The PDK used here is ASAP7 with modified .lib files: the timing, capacitance and power values were changed, while the .lef, .gds and wire RC files are unchanged. All results below are for the modified .lib, and differ from what the original PDK gives.

==> src/rtl/logistic_pkg.sv <==
// Shared widths and FSM encoding for the logistic unit arbiter.
package logistic_pkg;

    localparam int ARGUMENT_WIDTH   = 16;
    localparam int ACTIVATION_WIDTH = 8;
    localparam int FEEDBACK_WIDTH   = 16;
    localparam int DELTA_WIDTH      = 16;

    typedef enum logic [2:0] {
        IDLE,
        ARGUMENT,
        ACTIVATION,
        FEEDBACK,
        DELTA
    } state_t;

endpackage

==> src/rtl/logistic_arbiter_round_robin.sv <==
// Combinational round-robin picker: first requester at or after last+1 (mod N).
module round_robin #(
    parameter  int N = 4,
    localparam int G = $clog2(N)
) (
    input  logic [N-1:0] req_i,
    input  logic [G-1:0] last_i,
    output logic [G-1:0] next_o,
    output logic         any_o
);

    logic         found;
    logic [G-1:0] idx;

    always_comb begin
        next_o = '0;
        found  = 1'b0;
        idx    = '0;
        for (int unsigned i = 1; i <= N; i++) begin
            idx = G'((32'(last_i) + i) % N);
            if (!found && req_i[idx]) begin
                next_o = idx;
                found  = 1'b1;
            end
        end
    end

    assign any_o = |req_i;

endmodule

==> src/rtl/logistic_arbiter.sv <==
// Shares one logistic activation unit among N neuron requesters, one full
// transaction (argument, activation, optional feedback/delta) per grant.
module logistic_arbiter
    import logistic_pkg::*;
#(
    parameter  int N = 4,
    localparam int G = $clog2(N)
) (
    input  logic                             clock,
    input  logic                             reset,
    input  logic                             train,
    input  logic [N-1:0]                     req_argument_valid,
    output logic [N-1:0]                     req_argument_ready,
    input  logic [N-1:0][ARGUMENT_WIDTH-1:0] req_argument_data,
    input  logic [N-1:0]                     req_feedback_valid,
    output logic [N-1:0]                     req_feedback_ready,
    input  logic [N-1:0][FEEDBACK_WIDTH-1:0] req_feedback_data,
    output logic [N-1:0]                     req_activation_valid,
    input  logic [N-1:0]                     req_activation_ready,
    output logic [ACTIVATION_WIDTH-1:0]      req_activation_data,
    output logic [N-1:0]                     req_delta_valid,
    input  logic [N-1:0]                     req_delta_ready,
    output logic [DELTA_WIDTH-1:0]           req_delta_data,
    output logic                             logistic_train,
    output logic                             argument_valid,
    output logic [ARGUMENT_WIDTH-1:0]        argument_data,
    input  logic                             argument_ready,
    output logic                             feedback_valid,
    output logic [FEEDBACK_WIDTH-1:0]        feedback_data,
    input  logic                             feedback_ready,
    input  logic                             activation_valid,
    input  logic [ACTIVATION_WIDTH-1:0]      activation_data,
    output logic                             activation_ready,
    input  logic                             delta_valid,
    input  logic [DELTA_WIDTH-1:0]           delta_data,
    output logic                             delta_ready,
    output logic [G-1:0]                     grant,
    output logic                             busy
);

    state_t       state_q, state_d;
    logic [G-1:0] last_q, last_d;
    logic [G-1:0] grant_q, grant_d;
    logic         train_q, train_d;
    logic [G-1:0] rr_next;
    logic         rr_any;

    round_robin #(.N(N)) u_round_robin (
        .req_i  (req_argument_valid),
        .last_i (last_q),
        .next_o (rr_next),
        .any_o  (rr_any)
    );

    // last resets to N-1 so requester 0 holds first priority out of reset
    always_ff @(posedge clock or negedge reset) begin
        if (!reset) begin
            state_q <= IDLE;
            last_q  <= G'(N - 1);
            grant_q <= '0;
            train_q <= 1'b0;
        end else begin
            state_q <= state_d;
            last_q  <= last_d;
            grant_q <= grant_d;
            train_q <= train_d;
        end
    end

    always_comb begin
        state_d              = state_q;
        last_d               = last_q;
        grant_d              = grant_q;
        train_d              = train_q;
        argument_valid       = 1'b0;
        feedback_valid       = 1'b0;
        activation_ready     = 1'b0;
        delta_ready          = 1'b0;
        req_argument_ready   = '0;
        req_feedback_ready   = '0;
        req_activation_valid = '0;
        req_delta_valid      = '0;
        case (state_q)
            IDLE: begin
                if (rr_any) begin
                    grant_d = rr_next;
                    train_d = train;
                    state_d = ARGUMENT;
                end
            end
            ARGUMENT: begin
                argument_valid              = req_argument_valid[grant_q];
                req_argument_ready[grant_q] = argument_ready;
                if (req_argument_valid[grant_q] && argument_ready) begin
                    state_d = ACTIVATION;
                end
            end
            ACTIVATION: begin
                req_activation_valid[grant_q] = activation_valid;
                activation_ready              = req_activation_ready[grant_q];
                if (activation_valid && req_activation_ready[grant_q]) begin
                    if (train_q) begin
                        state_d = FEEDBACK;
                    end else begin
                        last_d  = grant_q;
                        state_d = IDLE;
                    end
                end
            end
            FEEDBACK: begin
                feedback_valid              = req_feedback_valid[grant_q];
                req_feedback_ready[grant_q] = feedback_ready;
                if (req_feedback_valid[grant_q] && feedback_ready) begin
                    state_d = DELTA;
                end
            end
            DELTA: begin
                req_delta_valid[grant_q] = delta_valid;
                delta_ready              = req_delta_ready[grant_q];
                if (delta_valid && req_delta_ready[grant_q]) begin
                    last_d  = grant_q;
                    state_d = IDLE;
                end
            end
            default: state_d = IDLE;
        endcase
    end

    assign argument_data       = req_argument_data[grant_q];
    assign feedback_data       = req_feedback_data[grant_q];
    assign req_activation_data = activation_data;
    assign req_delta_data      = delta_data;
    assign grant               = grant_q;
    assign busy                = (state_q != IDLE);
    assign logistic_train      = train_q;

endmodule

==> config.mk <==
export PLATFORM = asap7
export DESIGN_NAME = logistic_arbiter
export DESIGN_NICKNAME = d
export VERILOG_FILES = /design/src/rtl/logistic_pkg.sv /design/src/rtl/logistic_arbiter_round_robin.sv /design/src/rtl/logistic_arbiter.sv
export SDC_FILE = /design/constraint.sdc
export NUM_CORES = 1
export LEC_CHECK = 0
export ABC_AREA = 0
export ABC_CLOCK_PERIOD_IN_PS = 233
export BC_NLDM_LIB_FILES = /design/modified/asap7sc7p5t_AO_RVT_FF_nldm_211120.lib /design/modified/asap7sc7p5t_INVBUF_RVT_FF_nldm_220122.lib /design/modified/asap7sc7p5t_OA_RVT_FF_nldm_211120.lib /design/modified/asap7sc7p5t_SIMPLE_RVT_FF_nldm_211120.lib /design/modified/asap7sc7p5t_SEQ_RVT_FF_nldm_220123.lib
export BUFFER_PORTS_ARGS = -buffer_cell BUFx3_ASAP7_75t_R
export CORE_UTILIZATION = 36
export CORNER = BC
export CTS_CLUSTER_SIZE = 14
export DETAILED_ROUTE_END_ITERATION = 10
export GPL_TIMING_DRIVEN = 0
export PLACE_DENSITY = 0.78
export SLEW_MARGIN = 20
export SYNTH_ARGS = -nofsm -noshare
export SYNTH_HDL_FRONTEND = slang
export SYNTH_SLANG_ARGS = --single-unit
export TNS_END_PERCENT = 5
==> constraint.sdc <==
# times in ps, capacitances in fF
create_clock -name clock -period 233 [get_ports clock]
set_input_delay 34.95 -clock clock [delete_from_list [all_inputs] [get_ports clock]]
set_output_delay 34.95 -clock clock [all_outputs]
set_load 3 [all_outputs]
==> asap7_excerpts/config.mk <==
# Some lines of asap7/config.mk
# The design's config.mk overrides what is set with ?=.
export DONT_USE_CELLS          = *x1p*_ASAP7* *xp*_ASAP7*
export DONT_USE_CELLS          += SDF* ICG*
export IO_PLACER_H             ?= M4
export IO_PLACER_V             ?= M5
export MIN_ROUTING_LAYER       ?= M2
export MIN_CLK_ROUTING_LAYER   ?= M4
export MAX_ROUTING_LAYER       ?= M7
==> asap7_excerpts/tech.lef <==
# Some lines of asap7/lef/asap7_tech_1x_201209.lef
LAYER M1
  TYPE ROUTING ;
  DIRECTION VERTICAL ;
  PITCH 0.036 ;
  WIDTH 0.018 ;
END M1
LAYER M2
  TYPE ROUTING ;
  DIRECTION HORIZONTAL ;
  WIDTH 0.018 ;
  PITCH 0.045 0.036 ;
END M2
LAYER M3
  TYPE ROUTING ;
  DIRECTION VERTICAL ;
  PITCH 0.036 ;
  WIDTH 0.018 ;
END M3
LAYER M4
  TYPE ROUTING ;
  DIRECTION HORIZONTAL ;
  PITCH 0.048 ;
  WIDTH 0.024 ;
END M4
LAYER M5
  TYPE ROUTING ;
  DIRECTION VERTICAL ;
  PITCH 0.048 ;
  WIDTH 0.024 ;
END M5
LAYER M6
  TYPE ROUTING ;
  DIRECTION HORIZONTAL ;
  PITCH 0.064 ;
  WIDTH 0.032 ;
END M6
LAYER M7
  TYPE ROUTING ;
  DIRECTION VERTICAL ;
  PITCH 0.064 ;
  WIDTH 0.032 ;
  TYPE ROUTING ;
  DIRECTION VERTICAL ;
END M7
# Some lines of asap7/lef/asap7sc7p5t_28_R_1x_220121a.lef
SITE asap7sc7p5t
  CLASS CORE ;
  SIZE 0.054 BY 0.270 ;
END asap7sc7p5t
==> asap7_excerpts/setRC.tcl <==
# Some lines of asap7/setRC.tcl
# Resistance in kohm and capacitance in fF, per um of wire. Final timing uses extracted values instead.
set_layer_rc -layer M2 -resistance 4.62311E-02 -capacitance 1.84542E-01
set_layer_rc -layer M3 -resistance 3.63251E-02 -capacitance 1.53955E-01
set_layer_rc -layer M4 -resistance 2.03083E-02 -capacitance 1.89434E-01
set_layer_rc -layer M5 -resistance 1.93005E-02 -capacitance 1.71593E-01
set_layer_rc -layer M6 -resistance 1.18619E-02 -capacitance 1.76146E-01
set_layer_rc -layer M7 -resistance 1.25311E-02 -capacitance 1.47030E-01
set_wire_rc -signal -resistance 3.23151E-02 -capacitance 1.73323E-01
set_wire_rc -clock -resistance 5.13971E-02 -capacitance 1.44549E-01
==> asap7_excerpts/modified/cells.lib <==
/* modified .lib (not the original values) */
/* An excerpt, not the whole library; the values are the modified ones that the flow read. It holds,
   for a selection of cell families, the type with the most instances after synthesis (run 1). It
   also covers part of the worst setup path after synthesis (run 1). Some of that path's arcs have
   their delay table, with only the index points near the path's slews and loads. Of an arc's
   conditions, only those that set its delay on the path are kept. Further tables are examples, with
   their first few index points only. All files have the units and conditions of the first.
   Everything else is left out. */
/* /design/modified/asap7sc7p5t_AO_RVT_FF_nldm_211120.lib (modified) */
library (asap7sc7p5t_AO_RVT_FF_nldm_211120) {
  delay_model : table_lookup;
  capacitive_load_unit (1,ff);
  leakage_power_unit : "1pW";
  time_unit : "1ps";
  voltage_unit : "1V";
  nom_voltage : 0.77;
  lu_table_template (delay_template_7x7_x1) {
    variable_1 : input_net_transition;
    variable_2 : total_output_net_capacitance;
  }
  power_lut_template (power_template_7x7_x1) {
    variable_1 : input_transition_time;
    variable_2 : total_output_net_capacitance;
  }
  cell (AO21x1_ASAP7_75t_R) {
    area : 0.08748;
    leakage_power () {
      value : 65.6121;
    }
    pin (Y) {
      direction : output;
      function : "(A1 * A2) + (B)";
      timing () {
        related_pin : "B";
        timing_sense : positive_unate;
        timing_type : combinational;
        when : "(!A1 * A2)";
        cell_fall (delay_template_7x7_x1) {
          index_1 ("5, 10");
          index_2 ("0.72, 1.44, 2.88");
          values ( \
            "15.4355, 17.684, 21.5901", \
            "16.5837, 18.834, 22.7286" \
          );
        }
      }
      internal_power () {
        related_pin : "B";
        when : "(!A1 * !A2)";
        rise_power (power_template_7x7_x1) {
          index_1 ("5, 10");
          index_2 ("0.72, 1.44, 2.88");
          values ( \
            "0.114598, 0.119989, 0.124665", \
            "0.109095, 0.113532, 0.118371" \
          );
        }
      }
    }
    pin (A1) {
      direction : input;
      capacitance : 0.576607;
      rise_capacitance : 0.576607;
      fall_capacitance : 0.568785;
    }
    pin (A2) {
      direction : input;
      capacitance : 0.589781;
      rise_capacitance : 0.589781;
      fall_capacitance : 0.589621;
    }
    pin (B) {
      direction : input;
      capacitance : 0.590051;
      rise_capacitance : 0.582941;
      fall_capacitance : 0.590051;
    }
  }
}
/* /design/modified/asap7sc7p5t_INVBUF_RVT_FF_nldm_220122.lib (modified) */
library (asap7sc7p5t_INVBUF_RVT_FF_nldm_211120) {
  lu_table_template (delay_template_7x7_x1) {
    variable_1 : input_net_transition;
    variable_2 : total_output_net_capacitance;
  }
  cell (BUFx2_ASAP7_75t_R) {
    area : 0.0729;
    leakage_power () {
      value : 37.4008;
    }
    pin (Y) {
      direction : output;
      function : "A";
      timing () {
        related_pin : "A";
        timing_sense : positive_unate;
        timing_type : combinational;
        cell_fall (delay_template_7x7_x1) {
          index_1 ("5, 10, 20");
          index_2 ("2.88, 5.76, 11.52");
          values ( \
            "15.7616, 19.6152, 26.6266", \
            "17.4176, 21.2416, 28.2509", \
            "20.5832, 24.41, 31.3767" \
          );
        }
      }
    }
    pin (A) {
      direction : input;
      capacitance : 0.571272;
      rise_capacitance : 0.571272;
      fall_capacitance : 0.570939;
    }
  }
  cell (BUFx6f_ASAP7_75t_R) {
    area : 0.1458;
    pin (Y) {
      direction : output;
      function : "A";
      timing () {
        related_pin : "A";
        timing_sense : positive_unate;
        timing_type : combinational;
        cell_fall (delay_template_7x7_x1) {
          index_1 ("10, 20, 40");
          index_2 ("5.76, 11.52");
          values ( \
            "15.1339, 17.9225", \
            "18.2655, 21.003", \
            "22.8159, 25.6803" \
          );
        }
      }
    }
    pin (A) {
      direction : input;
      capacitance : 1.31983;
      rise_capacitance : 1.31983;
      fall_capacitance : 1.31632;
    }
  }
  cell (INVx1_ASAP7_75t_R) {
    area : 0.04374;
    leakage_power () {
      value : 21.5267;
    }
    pin (Y) {
      direction : output;
      function : "!A";
      timing () {
        related_pin : "A";
        timing_sense : negative_unate;
        timing_type : combinational;
        cell_rise (delay_template_7x7_x1) {
          index_1 ("5, 10");
          index_2 ("0.72, 1.44");
          values ( \
            "5.3025, 7.31871", \
            "6.81146, 9.03558" \
          );
        }
      }
    }
    pin (A) {
      direction : input;
      capacitance : 0.690553;
      rise_capacitance : 0.690515;
      fall_capacitance : 0.690553;
    }
  }
}
/* /design/modified/asap7sc7p5t_OA_RVT_FF_nldm_211120.lib (modified) */
library (asap7sc7p5t_OA_RVT_FF_nldm_211120) {
  lu_table_template (delay_template_7x7_x1) {
    variable_1 : input_net_transition;
    variable_2 : total_output_net_capacitance;
  }
  power_lut_template (power_template_7x7_x1) {
    variable_1 : input_transition_time;
    variable_2 : total_output_net_capacitance;
  }
  cell (OA21x2_ASAP7_75t_R) {
    area : 0.10206;
    leakage_power () {
      value : 94.7144;
    }
    pin (Y) {
      direction : output;
      function : "(A1 * B) + (A2 * B)";
      timing () {
        related_pin : "A2";
        timing_sense : positive_unate;
        timing_type : combinational;
        cell_fall (delay_template_7x7_x1) {
          index_1 ("5, 10, 20");
          index_2 ("2.88, 5.76");
          values ( \
            "31.3888, 38.069", \
            "33.5695, 40.2437", \
            "38.4484, 45.1074" \
          );
        }
      }
      internal_power () {
        related_pin : "B";
        when : "(!A1 * A2)";
        rise_power (power_template_7x7_x1) {
          index_1 ("5, 10, 20");
          index_2 ("1.44, 2.88");
          values ( \
            "0.318384, 0.333118", \
            "0.309732, 0.323489", \
            "0.302759, 0.312602" \
          );
        }
      }
    }
    pin (A1) {
      direction : input;
      capacitance : 0.847149;
      rise_capacitance : 0.835864;
      fall_capacitance : 0.847149;
    }
    pin (A2) {
      direction : input;
      capacitance : 0.888431;
      rise_capacitance : 0.888431;
      fall_capacitance : 0.888337;
    }
    pin (B) {
      direction : input;
      capacitance : 0.87176;
      rise_capacitance : 0.87176;
      fall_capacitance : 0.862075;
    }
  }
}
/* /design/modified/asap7sc7p5t_SIMPLE_RVT_FF_nldm_211120.lib (modified) */
library (asap7sc7p5t_SIMPLE_RVT_FF_nldm_250407) {
  lu_table_template (delay_template_7x7) {
    variable_1 : input_net_transition;
    variable_2 : total_output_net_capacitance;
  }
  power_lut_template (power_template_7x7) {
    variable_1 : input_transition_time;
    variable_2 : total_output_net_capacitance;
  }
  cell (AND2x2_ASAP7_75t_R) {
    area : 0.08748;
    cell_leakage_power : 42.0392;
    leakage_power () {
      value : 42.0392;
    }
    pin (Y) {
      direction : output;
      function : "(A * B)";
      timing () {
        related_pin : "A";
        timing_sense : positive_unate;
        timing_type : combinational;
        cell_fall (delay_template_7x7) {
          index_1 ("10, 20");
          index_2 ("1.44, 2.88");
          values ( \
            "25.5592, 29.0565", \
            "30.7143, 34.2133" \
          );
        }
      }
      internal_power () {
        related_pin : "B";
        rise_power (power_template_7x7) {
          index_1 ("5, 10, 20");
          index_2 ("1.44, 2.88, 5.76");
          values ( \
            "0.496628, 0.513212, 0.529174", \
            "0.489118, 0.503614, 0.521192", \
            "0.479668, 0.488634, 0.507462" \
          );
        }
      }
    }
    pin (A) {
      direction : input;
      capacitance : 0.588148;
      rise_capacitance : 0.588148;
      fall_capacitance : 0.576405;
    }
    pin (B) {
      direction : input;
      capacitance : 0.600091;
      rise_capacitance : 0.599185;
      fall_capacitance : 0.600091;
    }
  }
  cell (NAND2x1_ASAP7_75t_R) {
    area : 0.08748;
    cell_leakage_power : 43.0835;
    leakage_power () {
      value : 43.0835;
    }
    pin (Y) {
      direction : output;
      function : "(!A) + (!B)";
      timing () {
        related_pin : "A";
        timing_sense : negative_unate;
        timing_type : combinational;
        cell_rise (delay_template_7x7) {
          index_1 ("5, 10");
          index_2 ("0.72, 1.44");
          values ( \
            "7.91004, 9.95234", \
            "9.58186, 11.6364" \
          );
        }
      }
    }
    pin (A) {
      direction : input;
      capacitance : 1.44583;
      rise_capacitance : 1.44583;
      fall_capacitance : 1.40072;
    }
    pin (B) {
      direction : input;
      capacitance : 1.44794;
      rise_capacitance : 1.44578;
      fall_capacitance : 1.44794;
    }
  }
  cell (NOR2x1_ASAP7_75t_R) {
    area : 0.08748;
    cell_leakage_power : 19.2666;
    leakage_power () {
      value : 19.2666;
    }
    pin (Y) {
      direction : output;
      function : "(!A * !B)";
      timing () {
        related_pin : "A";
        timing_sense : negative_unate;
        timing_type : combinational;
        cell_rise (delay_template_7x7) {
          index_1 ("5, 10, 20");
          index_2 ("0.72, 1.44");
          values ( \
            "10.6399, 13.6022", \
            "12.551, 15.6079", \
            "15.0132, 18.6578" \
          );
        }
      }
    }
    pin (A) {
      direction : input;
      capacitance : 1.27464;
      rise_capacitance : 1.23172;
      fall_capacitance : 1.27464;
    }
    pin (B) {
      direction : input;
      capacitance : 1.2919;
      rise_capacitance : 1.2919;
      fall_capacitance : 1.28961;
    }
  }
  cell (OR2x2_ASAP7_75t_R) {
    area : 0.08748;
    cell_leakage_power : 53.3995;
    leakage_power () {
      value : 53.3995;
    }
    pin (Y) {
      direction : output;
      function : "(A) + (B)";
      timing () {
        related_pin : "A";
        timing_sense : positive_unate;
        timing_type : combinational;
        cell_rise (delay_template_7x7) {
          index_1 ("5, 10");
          index_2 ("1.44, 2.88, 5.76");
          values ( \
            "19.4258, 22.629, 28.2759", \
            "21.5484, 24.7433, 30.4006" \
          );
        }
      }
    }
    pin (A) {
      direction : input;
      capacitance : 0.562637;
      rise_capacitance : 0.550281;
      fall_capacitance : 0.562637;
    }
    pin (B) {
      direction : input;
      capacitance : 0.560601;
      rise_capacitance : 0.560601;
      fall_capacitance : 0.560042;
    }
  }
  cell (TIEHIx1_ASAP7_75t_R) {
    area : 0.04374;
    cell_leakage_power : 0.406478;
    leakage_power () {
      value : 0.406478;
    }
    pin (H) {
      direction : output;
      function : "1";
    }
  }
}
/* /design/modified/asap7sc7p5t_SEQ_RVT_FF_nldm_220123.lib (modified) */
library (asap7sc7p5t_SEQ_RVT_FF_nldm_220123) {
  lu_table_template (delay_template_7x7) {
    variable_1 : input_net_transition;
    variable_2 : total_output_net_capacitance;
  }
  cell (DFFASRHQNx1_ASAP7_75t_R) {
    area : 0.37908;
    leakage_power () {
      value : 123.936;
    }
    pin (QN) {
      direction : output;
      function : "IQN";
      timing () {
        related_pin : "CLK";
        timing_sense : non_unate;
        timing_type : rising_edge;
        cell_fall (delay_template_7x7) {
          index_1 ("5, 10");
          index_2 ("1.44, 2.88, 5.76");
          values ( \
            "36.801, 42.5485, 51.3148", \
            "38.1999, 43.948, 52.7117" \
          );
        }
      }
    }
    pin (CLK) {
      direction : input;
      capacitance : 0.49812;
      rise_capacitance : 0.49812;
      fall_capacitance : 0.497928;
    }
    pin (D) {
      direction : input;
      capacitance : 0.617195;
      rise_capacitance : 0.617195;
      fall_capacitance : 0.614306;
    }
    pin (RESETN) {
      direction : input;
      capacitance : 0.79488;
      rise_capacitance : 0.79488;
      fall_capacitance : 0.7923;
    }
    pin (SETN) {
      direction : input;
      capacitance : 1.15282;
      rise_capacitance : 1.15049;
      fall_capacitance : 1.15282;
    }
    ff (IQN,IQNN) {
      clear : "!SETN";
      clocked_on : "CLK";
      next_state : "!D";
      preset : "!RESETN";
    }
  }
}
# results with the modified .lib
-- Cells and area after synthesis (run 1), for the excerpt's cell types
- cells by type (cell ; count ; total area (um^2)):
    AO21x1 ; 77 ; 6.736
    AND2x2 ; 76 ; 6.648
    BUFx2 ; 48 ; 3.499
    OA21x2 ; 36 ; 3.674
    OR2x2 ; 34 ; 2.974
    INVx1 ; 18 ; 0.787
    DFFASRHQNx1 ; 8 ; 3.033
    NAND2x1 ; 6 ; 0.525
    BUFx6f ; 3 ; 0.437
    NOR2x1 ; 2 ; 0.175
    TIEHIx1 ; 1 ; 0.044
    types not in the excerpt (15) ; 53 ; 5.555
    all cells ; 362 ; 34.088

-- Cell delays on the worst setup path before layout (run 1)
OpenSTA, ideal clock, no wires.
- kind: reg2out
- clock arrival at the launching flip-flop: 0.0 ps
- arcs (cell ; arc ; edges ; input slew (ps) ; fanout ; load (fF) ; arc delay (ps)):
    DFFASRHQNx1 ; CLK -> QN ; rise -> fall ; 0.0 ; 3 ; 4.12 ; 44.9
    BUFx6f ; A -> Y ; fall -> fall ; 29.8 ; 10 ; 8.81 ; 22.0
    BUFx6f ; A -> Y ; fall -> fall ; 11.7 ; 10 ; 7.07 ; 16.3
    BUFx2 ; A -> Y ; fall -> fall ; 9.6 ; 10 ; 5.75 ; 21.1
    BUFx2 ; A -> Y ; fall -> fall ; 17.4 ; 10 ; 6.73 ; 24.8
    AND2x2 ; A -> Y ; fall -> fall ; 19.9 ; 1 ; 0.59 ; 28.6
    AO21x1 ; B -> Y ; fall -> fall ; 8.5 ; 1 ; 0.89 ; 16.8
    OA21x2 ; A2 -> Y ; fall -> fall ; 8.6 ; 1 ; 3.00 ; 33.2
- arrival: 207.7 ps
- data required time: 198.0 ps
- setup slack: -9.6 ps

# results with the modified .lib
==> summary.md, run 1 <==
| Metric | Value |
|---|---|
| Critical Path AT | `between 200 and 250 ps` |
| H-tree Lvls | `1` |
| Most used cell, CP | `BUFx6f` |
| Sequential Area | `about 3 sq um` |
| Detailed-route wire length per cell | `2.062 microns` |
| Syn. warnings | `1` |
| Initial Utilization | `~37%` |
| Fraction of registers with async set/reset | `100.0%` |
| Clk sink count | `8` |
| Critical path fanouts, max | `11` |
| RePlAce Congestion | `a little under 0.6` |
| Num ports | `255` |
| Share of cells above drive strength 1 | `75.00%` |
| DRC violations left | `0` |
| Final Cycle Share | `115.4%` |
| Worst-Skew Late Latency | `29 ps` |
| Min-Delay Path Class | `input port to async pin` |
| Bufs and invs on worst path | `4` |
| Final setup margin | `-35.87 ps` |
| WS Path Type | `flip-flop to output port` |
| Total power per unit cell area | `~37,000 nW/um^2` |
| Total GRT Usage | `11.69%` |
| Leak | `about 24 nW` |
| Area post-placement | `56.64 sq um` |
| Clock Root Buffer | `BUFx2` |
| Failing checks | `negative setup slack` |
| Max-Slew Margin vs Limit | `approximately 86%` |
| Post-synth top flop | `DFFASRHQNx1` |
| Largest area contributor in the netlist | `AO21x1` |
| Reg2reg setup slack | `-28 ps` |
| Post-synthesis cell count | `362` |
| Crit-path cells | `BUFx6f > BUFx12f > BUFx6f > AND2x2 > AO21x1 > OR2x2 > OA21x2 > BUFx3` |
| First-pass GRT wire length | `between 2000 and 2500 microns` |
| Final net count | `789` |
| Fillers | `about 560` |
| Area Growth Syn to Fin | `80.45%` |
| Ant. Diodes | `0` |
| Required @ worst endpoint | `roughly 200 ps` |
| Worst path max stage delay | `45 ps` |
| Worst path slowest cell | `DFFASRHQNx1` |
| Syn_area_per_cell | `about 0.094 sq um` |
| Worst setup EP type | `output port` |
| First-pass DRT Iterations | `3` |
| Vias | `approximately 4,400` |
| Final core area utilization | `~67%` |
| Fmax | `3.719 GHz` |
| CTS buffer count | `3` |
| Outcome | `finished with violations` |
| Synth top area share | `between 10% and 20%` |
| Synth area leaders | `AO21x1 20%, AND2x2 20%, OA21x2 11%` |
| Die width | `approximately 12 microns` |
| Startpoint Class | `flip-flop` |
| Overall power | `about 2.3 mW` |
| Worst-Margin Slew | `between 40 and 50 ps` |
| GR Overflow Total | `0` |
| Die height | `roughly 12 microns` |
| Die Area | `approximately 140 sq um` |
| Crit path time final | `268.9 ps` |
| TritonCTS clock tree | `built` |
| Antenna-violating nets left | `0` |
| Post-Syn Area | `~34 sq um` |
| Worst vdd rail ir drop | `roughly 11 mV` |
| Flops & latches, synth | `8` |
| Sequential element share of the synthesized area | `under 10%` |
| Cell area after layout | `just over 60 sq um` |
| Overall routed net length | `1406 microns` |
| Slew Viols, Final | `0` |
| Final hold violation count | `0` |
| Clock Skew | `1.593 ps` |
| Dpl hpwl | `1184 microns` |
| Number of port buffers | `230` |
| Hold_buf cts | `0` |
| Cell family with most CP delay | `buffers and inverters` |
| Reg clk slew, reported paths | `13 ps` |
| Initial DRC Count | `52` |
| Core area | `91.34 sq um` |
| Max Cap Viol | `0` |
| Setup WS pre-CTS | `-29.35 ps` |
| Vias in the first global route | `about 4,400` |
| Hold WS | `between 1 and 1.5 ps` |
| Vias per std cell | `6.381` |
| Pin count of the biggest net entering global routing | `11` |
| Synth unique cells | `26` |
| RSZ-0062 raised after global routing | `true` |
| Clock buffer depth | `2` |
| # setup viols final | `between 50 and 60` |
| Footprint of the multi-input gates | `~28 sq um` |
| # rows | `35` |
metrics by stage:
step	instances	TNS, ps
floorplan	369	-22.95
global placement	669	-944.8
detailed placement	669	-992.4
CTS	678	-1410
global route	682	-1821
finish	682	-1543
layout by cell type, fill, tap and decap left out, drive strengths merged, types with 5 or more instances in the layout:
master / Yosys / final
NAND2: 6 / 6
DFFASRHQN: 8 / 8
AO21: 77 / 77
AND4: 5 / 5
OA211: 10 / 10
AND2: 77 / 77
TIEHI: 1 / 8
OR2: 34 / 34
OA21: 36 / 36
BUF: 52 / 295
INV: 19 / 19
AND3: 18 / 18
final cells by class:
cell class / count / share of cell area (%)
Sequential cell: 8 / 4.930
Tie cell: 8 / 0.5689
Buffer: 52 / 8.936
Timing Repair Buffer: 240 / 34.65
Tap cell: 70 / 3.318
Multi-Input combinational cell: 282 / 45.75
Clock buffer: 3 / 0.3555
Inverter: 19 / 1.493
state kept, by name (all words and copies together), names as in the netlist:
register and flops:
state_q 3, last_q 2, logistic_train 1, grant 2
timing repair:
| item | CTS | global route |
|---|---|---|
| resized for setup | 34 | 44 |
| hold endpoints to repair | 0 | 0 |
| setup endpoints to repair | 58 | 57 |
| setup buffers | 6 | 2 |
| gates cloned | 0 | 2 |
| pin swaps | 7 | 28 |
where the power goes:
group	switching, mW	leakage, nW	internal, mW
Combinational	0.915	23.4	1.18
Sequential	0.0288	0.604	0.0974
Clock	0.0190	0.0561	0.0140
Total	0.963	24.1	1.29
Yosys cell counts (2+ instances only):
cell,number
OAI21x1,2
INVx1,18
AO21x1,77
DFFASRHQNx1,8
AND3x1,18
NAND2x1,6
BUFx2,48
AOI21x1,4
OA211x2,10
AND4x1,4
BUFx6f,3
OR5x1,2
OR2x2,34
OA21x2,36
NOR2x1,2
OR3x1,4
AND2x2,76
OR4x1,2
cells by family after synthesis:
family | synth area share (%)
buffers and inverters | 14.29
other | 0.1283
AOI/OAI and AO/OA | 37.51
DFF | 8.896
and+or+nand+nor | 39.18
layer usage:
| metal | vias to the layer above | routed length [microns] | GRT usage [%] |
|---|---|---|---|
| M7 | - | 0 | 0 |
| M6 | 0 | 0 | 0 |
| M5 | 0 | 154 | 6.573 |
| M4 | 150 | 198 | 5.173 |
| M3 | 389 | 589 | 21.69 |
| M2 | 2118 | 464 | 24.16 |
| M1 | 1695 | - | - |
final timing paths:
path	endpoint	cells past startpoint	start
max	feedback_data[9]	8	grant[1]
min	logistic_train	1	reset
max reg2reg	state_q[0]	8	grant[1]
min reg2reg	last_q[0]	1	last_q[0]
max in group asynchronous	last_q[1]	1	reset
min in group clock	logistic_train	3	train
Power figures use the tool's default switching activity.
==> inputs of run 2 (changes only) <==
Settings changed: GPL_TIMING_DRIVEN 0 to 1.
# results with the modified .lib
==> summary.md, run 2 (synthesis gave the netlist of run 1 again) <==
| Metric | Value |
|---|---|
| Number of port buffers | `206 (-10%)` |
| Vias per std cell | `6.538 (+2.5%)` |
| Failing checks | `negative setup slack` |
| Max Cap Viol | `0 (unchanged)` |
| Initial Utilization | `37.32% (unchanged)` |
| Worst setup EP type | `output port` |
| Final core area utilization | `59.55% (-7.8 points)` |
| Detailed-route wire length per cell | `1.981 microns (-3.9%)` |
| Internal power | `1.184 mW (-8.3%)` |
| Crit-path cells | `BUFx6f > BUFx12f > AND2x2 > AO21x1 > OR2x2 > OA21x2 > BUFx3` |
| # setup viols final | `51 (-11%)` |
| Final Cycle Share | `119.1% (+3.7 points)` |
| Min-Delay Path Class | `input port to async pin` |
| Antenna-violating nets left | `0 (unchanged)` |
| Reg clk slew, reported paths | `12 ps (about the same)` |
| Slew Viols, Final | `0 (unchanged)` |
| Placed Cells | `614 (-8.2%)` |
| Share of power burned in combinational logic | `92.3% (-0.6 points)` |
| Clock Root Buffer | `BUFx2` |
| Reg2reg setup slack | `-19 ps (+9 ps)` |
| Crit path time final | `277.6 ps (+8.688 ps)` |
| WS Path Type | `flip-flop to output port` |
| Critical path fanouts, max | `38 (+27)` |
| Fmax | `3.603 GHz (-3.1%)` |
| Sequential share of power | `6.1% (+0.5 points)` |
| Initial DRC Count | `100 (+92%)` |
| Worst-Skew Late Latency | `29 ps (about the same)` |
| R2r endpoint | `state_q[1]` |
| Clock buffer depth | `2 (unchanged)` |
| Most frequent cells in the layout | `220 x BUFx3, 77 x AO21x1, 71 x AND2x2, 36 x OA21x2, 34 x OR2x2` |
| Overall routed net length | `1230 microns (-13%)` |
| DRC violations left | `0 (unchanged)` |
| Num ports | `255 (unchanged)` |
| CTS buffer count | `3 (unchanged)` |
| Sw power | `893.5 uW (-7.2%)` |
| GR Overflow Total | `0 (unchanged)` |
| Die width | `11.73 microns (unchanged)` |
| Die Area | `137.6 sq um (unchanged)` |
| Ant. Diodes | `0 (unchanged)` |
| RSZ-0062 raised after global routing | `true` |
| Final hold violation count | `0 (unchanged)` |
| Leak | `21.01 nW (-13%)` |
| Vias | `4,060 (-6.7%)` |
| RePlAce Congestion | `0.5705 (-1.7%)` |
| Worst path slowest cell | `DFFASRHQNx1` |
| Vias in the first global route | `4,051 (-6.9%)` |
| Clk pwr share | `1.6% (about the same)` |
| Fraction of power spent switching nets | `43.01% (+0.29 points)` |
| Share of cells above drive strength 1 | `72.60% (-2.4 points)` |
| Outcome | `finished with violations` |
| Commonest non-fill, non-tap cell in the layout | `BUFx3` |
| Total power per unit cell area | `38,180 nW/um^2 (+4.2%)` |
| Bufs and invs on worst path | `3 (-1)` |
| H-tree Lvls | `1 (unchanged)` |
| Startpoint Class | `flip-flop` |
| Cell family with most CP delay | `simple AND/OR/NAND/NOR gates` |
| # rows | `35 (unchanged)` |
| Clock Skew | `2.112 ps (+0.5184 ps)` |
| Area Growth Syn to Fin | `59.58%` |
| Worst vdd rail ir drop | `8.548 mV (-22%)` |
| Required @ worst endpoint | `198 ps (about the same)` |
| Clk sink count | `8 (unchanged)` |
| Pin count of the biggest net entering global routing | `40 (+29)` |
| Worst R2R Path Depth | `9 (+1)` |
| Worst-Margin Slew | `68.82 ps (+23.39 ps)` |
| Hold WS | `1.306 ps (-0.05868 ps)` |
| Largest Register | `state_q` |
| Cell depth of the worst setup path | `7 (-1)` |
| Die height | `11.73 microns (unchanged)` |
| Max-Slew Margin vs Limit | `78.49% (-7.3 points)` |
| Largest register FFs | `3 (unchanged)` |
| Final setup margin | `-44.56 ps (-8.688 ps)` |
| Critical Path AT | `243 ps (+9 ps)` |
| Setup WS pre-CTS | `-9.838 ps (+19.51 ps)` |
| Core area | `91.34 sq um (unchanged)` |
| Worst path max stage delay | `42 ps (-3 ps)` |
| Dpl hpwl | `1003 microns (-15%)` |
| First-pass DRT Iterations | `2 (-1)` |
| Final net count | `728 (-7.7%)` |
| TritonCTS clock tree | `built` |
| Non-Filler Instances | `621 (-8.9%)` |
| First-pass GRT wire length | `1871 microns (-11%)` |
| Reg-to-Reg Start | `grant[1]` |
| Total GRT Usage | `10.38% (-1.3 points)` |
==> run 2: cell count changes in the layout (fill, tap and decap cells not counted), sizes merged <==
cell	before	now
BUF	295	234
==> run 2: area by class of cell <==
cell class / count / area, sq um
tap: 70 / 2.041
multi-input combinational: 282 / 26.80
fill: 565 / 36.95
timing repair buffer: 231 / 21.08
inverter: 19 / 0.8748
clock buffer: 3 / 0.2187
sequential: 8 / 3.033
tie: 8 / 0.3499
==> run 2: routing by layer <==
metal	vias up	track usage (%)	routed length, microns
M1	1573	-	-
M2	1965	21.36	394
M3	343	19.87	525
M4	161	3.645	170
M5	18	5.660	133
M6	0	0.6970	7
M7	-	0	0
==> run 2: worst max-delay path by stage <==
stage,startpoint,end,slack [ps]
floorplan,grant[1],feedback_data[1],-2
global placement,grant[0],last_q[1],-7
detailed placement,grant[0],last_q[1],-10
CTS,grant[1],argument_valid,-29
finish,grant[1],argument_data[11],-45
global route,grant[1],argument_data[11],-44
==> run 2: power groups by stage <==
stage                     clock, mW  sequential, mW  combinational [mW]
after floorplan                   0           0.123                1.45
after global placement            0           0.124                1.83
after detailed placement          0           0.125                1.84
after CTS                    0.0319           0.124                1.90
after global routing         0.0343           0.130                1.98
final                        0.0323           0.127                1.92
==> run 2: repair_timing <==
item / 4_1_cts / 5_1_grt
pin swaps: 3 / 2
setup buffers: 4 / 0
gates resized for setup: 14 / 9
setup endpoints to repair: 54 / 57
hold buffers: 0 / 0
==> run 2: worst reg2reg max path, stage delays in order, from the launching register on <==
cell and delay [ps]:
DFFASRHQNx1 41, BUFx6f 21, BUFx6f 18, NAND2x1 6, OA211x2 43, OR4x1 37
AND4x2 25, NOR2x1 18, BUFx3 17, AO21x1 14
==> run 2: stage by stage <==
step	cell area (sq um)	TNS [ps]	power, mW
after floorplan	34.48	-22.95	1.577
after global placement	52.56	-41.37	1.954
after detailed placement	52.56	-93.26	1.969
after CTS	53.83	-877.9	2.057
after global routing	54.40	-1544	2.145
final	54.40	-1266	2.077
==> inputs of run 3 (changes only) <==
Settings changed: ABC_CLOCK_PERIOD_IN_PS 233 to 350, CORE_UTILIZATION 36 to 43, PLACE_DENSITY 0.78 to 0.87.
Clock period 233 ps to 350 ps, I/O delays scaled along.
# results with the modified .lib
==> summary.md, run 3 (synthesis gave the netlist of run 1 again) <==
| Metric | Value |
|---|---|
| Largest Register | `state_q` |
| Core area | `76.52 sq um (-16%)` |
| Startpoint Class | `flip-flop` |
| Total power per unit cell area | `25,280 nW/um^2 (-34%)` |
| Vias per std cell | `6.734 (+3.0%)` |
| Slew Viols, Final | `0 (unchanged)` |
| Number of port buffers | `206 (unchanged)` |
| TritonCTS clock tree | `built` |
| Clk sink count | `8 (unchanged)` |
| Clock Root Buffer | `BUFx2` |
| CTS buffer count | `3 (unchanged)` |
| WS Path Type | `flip-flop to output port` |
| Initial DRC Count | `72 (-28%)` |
| Ant. Diodes | `0 (unchanged)` |
| Critical path fanouts, max | `53 (+39%)` |
| Total GRT Usage | `12.36% (+2.0 points)` |
| Worst-Skew Late Latency | `29 ps (about the same)` |
| RSZ-0062 raised after global routing | `false` |
| Die width | `10.90 microns (-7.1%)` |
| Worst setup EP type | `output port` |
| Setup TNS Final | `0 ps (+1266 ps)` |
| Final core area utilization | `67.04% (+7.5 points)` |
| Outcome | `finished, final reports clean` |
| Die height | `10.90 microns (-7.1%)` |
| Worst-Margin Slew | `88.96 ps (+20.15 ps)` |
| Overall routed net length | `1239 microns (+0.73%)` |
| DRC violations left | `0 (unchanged)` |
| Fmax | `approximately 3.3 GHz` |
| Hold_buf cts | `0 (unchanged)` |
| H-tree Lvls | `1 (unchanged)` |
| Num ports | `255 (unchanged)` |
| GR Overflow Total | `0 (unchanged)` |
| Required @ worst endpoint | `298 ps (+99 ps)` |
| Most frequent cells in the layout | `212 x BUFx3, 77 x AO21x1, 76 x AND2x2, 36 x OA21x2, 34 x OR2x2` |
| Max-Slew Margin vs Limit | `72.20% (-6.3 points)` |
| Final net count | `711 (-2.3%)` |
| Die Area | `118.9 sq um (-14%)` |
| Detailed-route wire length per cell | `2.072 microns (+4.6%)` |
| Fillers | `477 (-16%)` |
| Pin count of the biggest net entering global routing | `54 (+35%)` |
| Worst vdd rail ir drop | `5.831 mV (-32%)` |
| Clock buffer depth | `2 (unchanged)` |
| Final Cycle Share | `between 80% and 90%` |
| # setup viols final | `0 (-100%)` |
| Setup WS pre-CTS | `77.42 ps (+87.26 ps)` |
| Overall power | `1.296 mW (-38%)` |
| Initial Utilization | `44.55% (+7.2 points)` |
| Leak | `19.65 nW (-6.4%)` |
| Final setup margin | `43.94 ps (+88.50 ps)` |
| First-pass GRT wire length | `1923 microns (+2.8%)` |
| Max Cap Viol | `0 (unchanged)` |
| Vias in the first global route | `3,846 (-5.1%)` |
| First-pass DRT Iterations | `2 (unchanged)` |
| Reg clk slew, reported paths | `12 ps (about the same)` |
| Dpl hpwl | `1035 microns (+3.2%)` |
| RePlAce Congestion | `0.5687 (-0.32%)` |
| Min-Delay Path Class | `input port to async pin` |
| Area Growth Syn to Fin | `50.47%` |
| # rows | `32 (-8.6%)` |
| Commonest non-fill, non-tap cell in the layout | `BUFx3` |
| Critical Path AT | `254 ps (+11 ps)` |
| Crit path time final | `approximately 310 ps` |
| Antenna-violating nets left | `0 (unchanged)` |
| Share of cells above drive strength 1 | `70.60% (-2.0 points)` |
| Clock Skew | `2.085 ps (-0.02677 ps)` |
| Hold WS | `18.74 ps (+17.44 ps)` |
| Final hold violation count | `0 (unchanged)` |
| Largest register FFs | `3 (unchanged)` |
| Setup bufs post-CTS | `0 (-4)` |
| Vias | `4,027 (-0.81%)` |
| PostCTS Resize Cnt | `0 (-14)` |
-- run 3: cell types whose count changed in the layout (fill, tap and decap cells not counted), moves of 3 or more --
cell / previous run / this run
BUFx3: 220 / 212
BUFx6f: 9 / 2
AND2x2: 71 / 76
AND2x4: 6 / 1
AND3x1: 14 / 18
AND3x4: 3 / 0
-- run 3: layer usage --
layer	vias to the layer above	track usage [%]	wire, microns
M7	-	0	0
M1	1539	-	-
M3	376	22.20	520
M4	151	4.748	202
M5	20	6.910	120
M2	1941	26.69	393
M6	0	0.3763	2
-- run 3: area by class of cell --
| class | instances | area (sq um) | share of cell area [%] |
|---|---|---|---|
| Inverter | 19 | 0.8456 | 1.649 |
| Tie cell | 8 | 0.3499 | 0.6822 |
| Sequential cell | 8 | 3.033 | 5.912 |
| Timing Repair Buffer | 214 | 18.84 | 36.73 |
| Multi-Input combinational cell | 282 | 26.14 | 50.97 |
| Tap cell | 64 | 1.866 | 3.638 |
| Clock buffer | 3 | 0.2187 | 0.4264 |
-- run 3: path summary, 6_finish.rpt --
check                      cells after the start           endpoint  slack, ps  startpoint
max in group asynchronous                      1          last_q[0]        313       reset
min in group clock                             1          last_q[0]         37   last_q[0]
max reg2reg                                    7         state_q[0]         70    grant[0]
min                                            1     logistic_train         19       reset
min reg2reg                                    1          last_q[0]         37   last_q[0]
max                                            7  argument_data[10]         44    grant[1]
-- run 3: critical path, stage by stage (launching register included) --
cell and delay (ps):
DFFASRHQNx1 44, BUFx6f 27, INVx2 19, BUFx3 34, AO21x1 27, OR2x2 22
OA21x2 22, BUFx3 16
-- run 3: stage by stage --
stage                     area [sq um]  std cells
after floorplan                  34.39        369
after global placement           51.07        595
after detailed placement         51.07        595
after CTS                        51.29        598
after global routing             51.29        598
final                            51.29        598
-- run 3: where the power goes --
part / leakage [nW] / internal, mW / switching (mW)
combinational: 19.0 / 0.648 / 0.538
sequential: 0.604 / 0.0649 / 0.0244
clock: 0.0561 / 0.00929 / 0.0122
total: 19.7 / 0.722 / 0.574
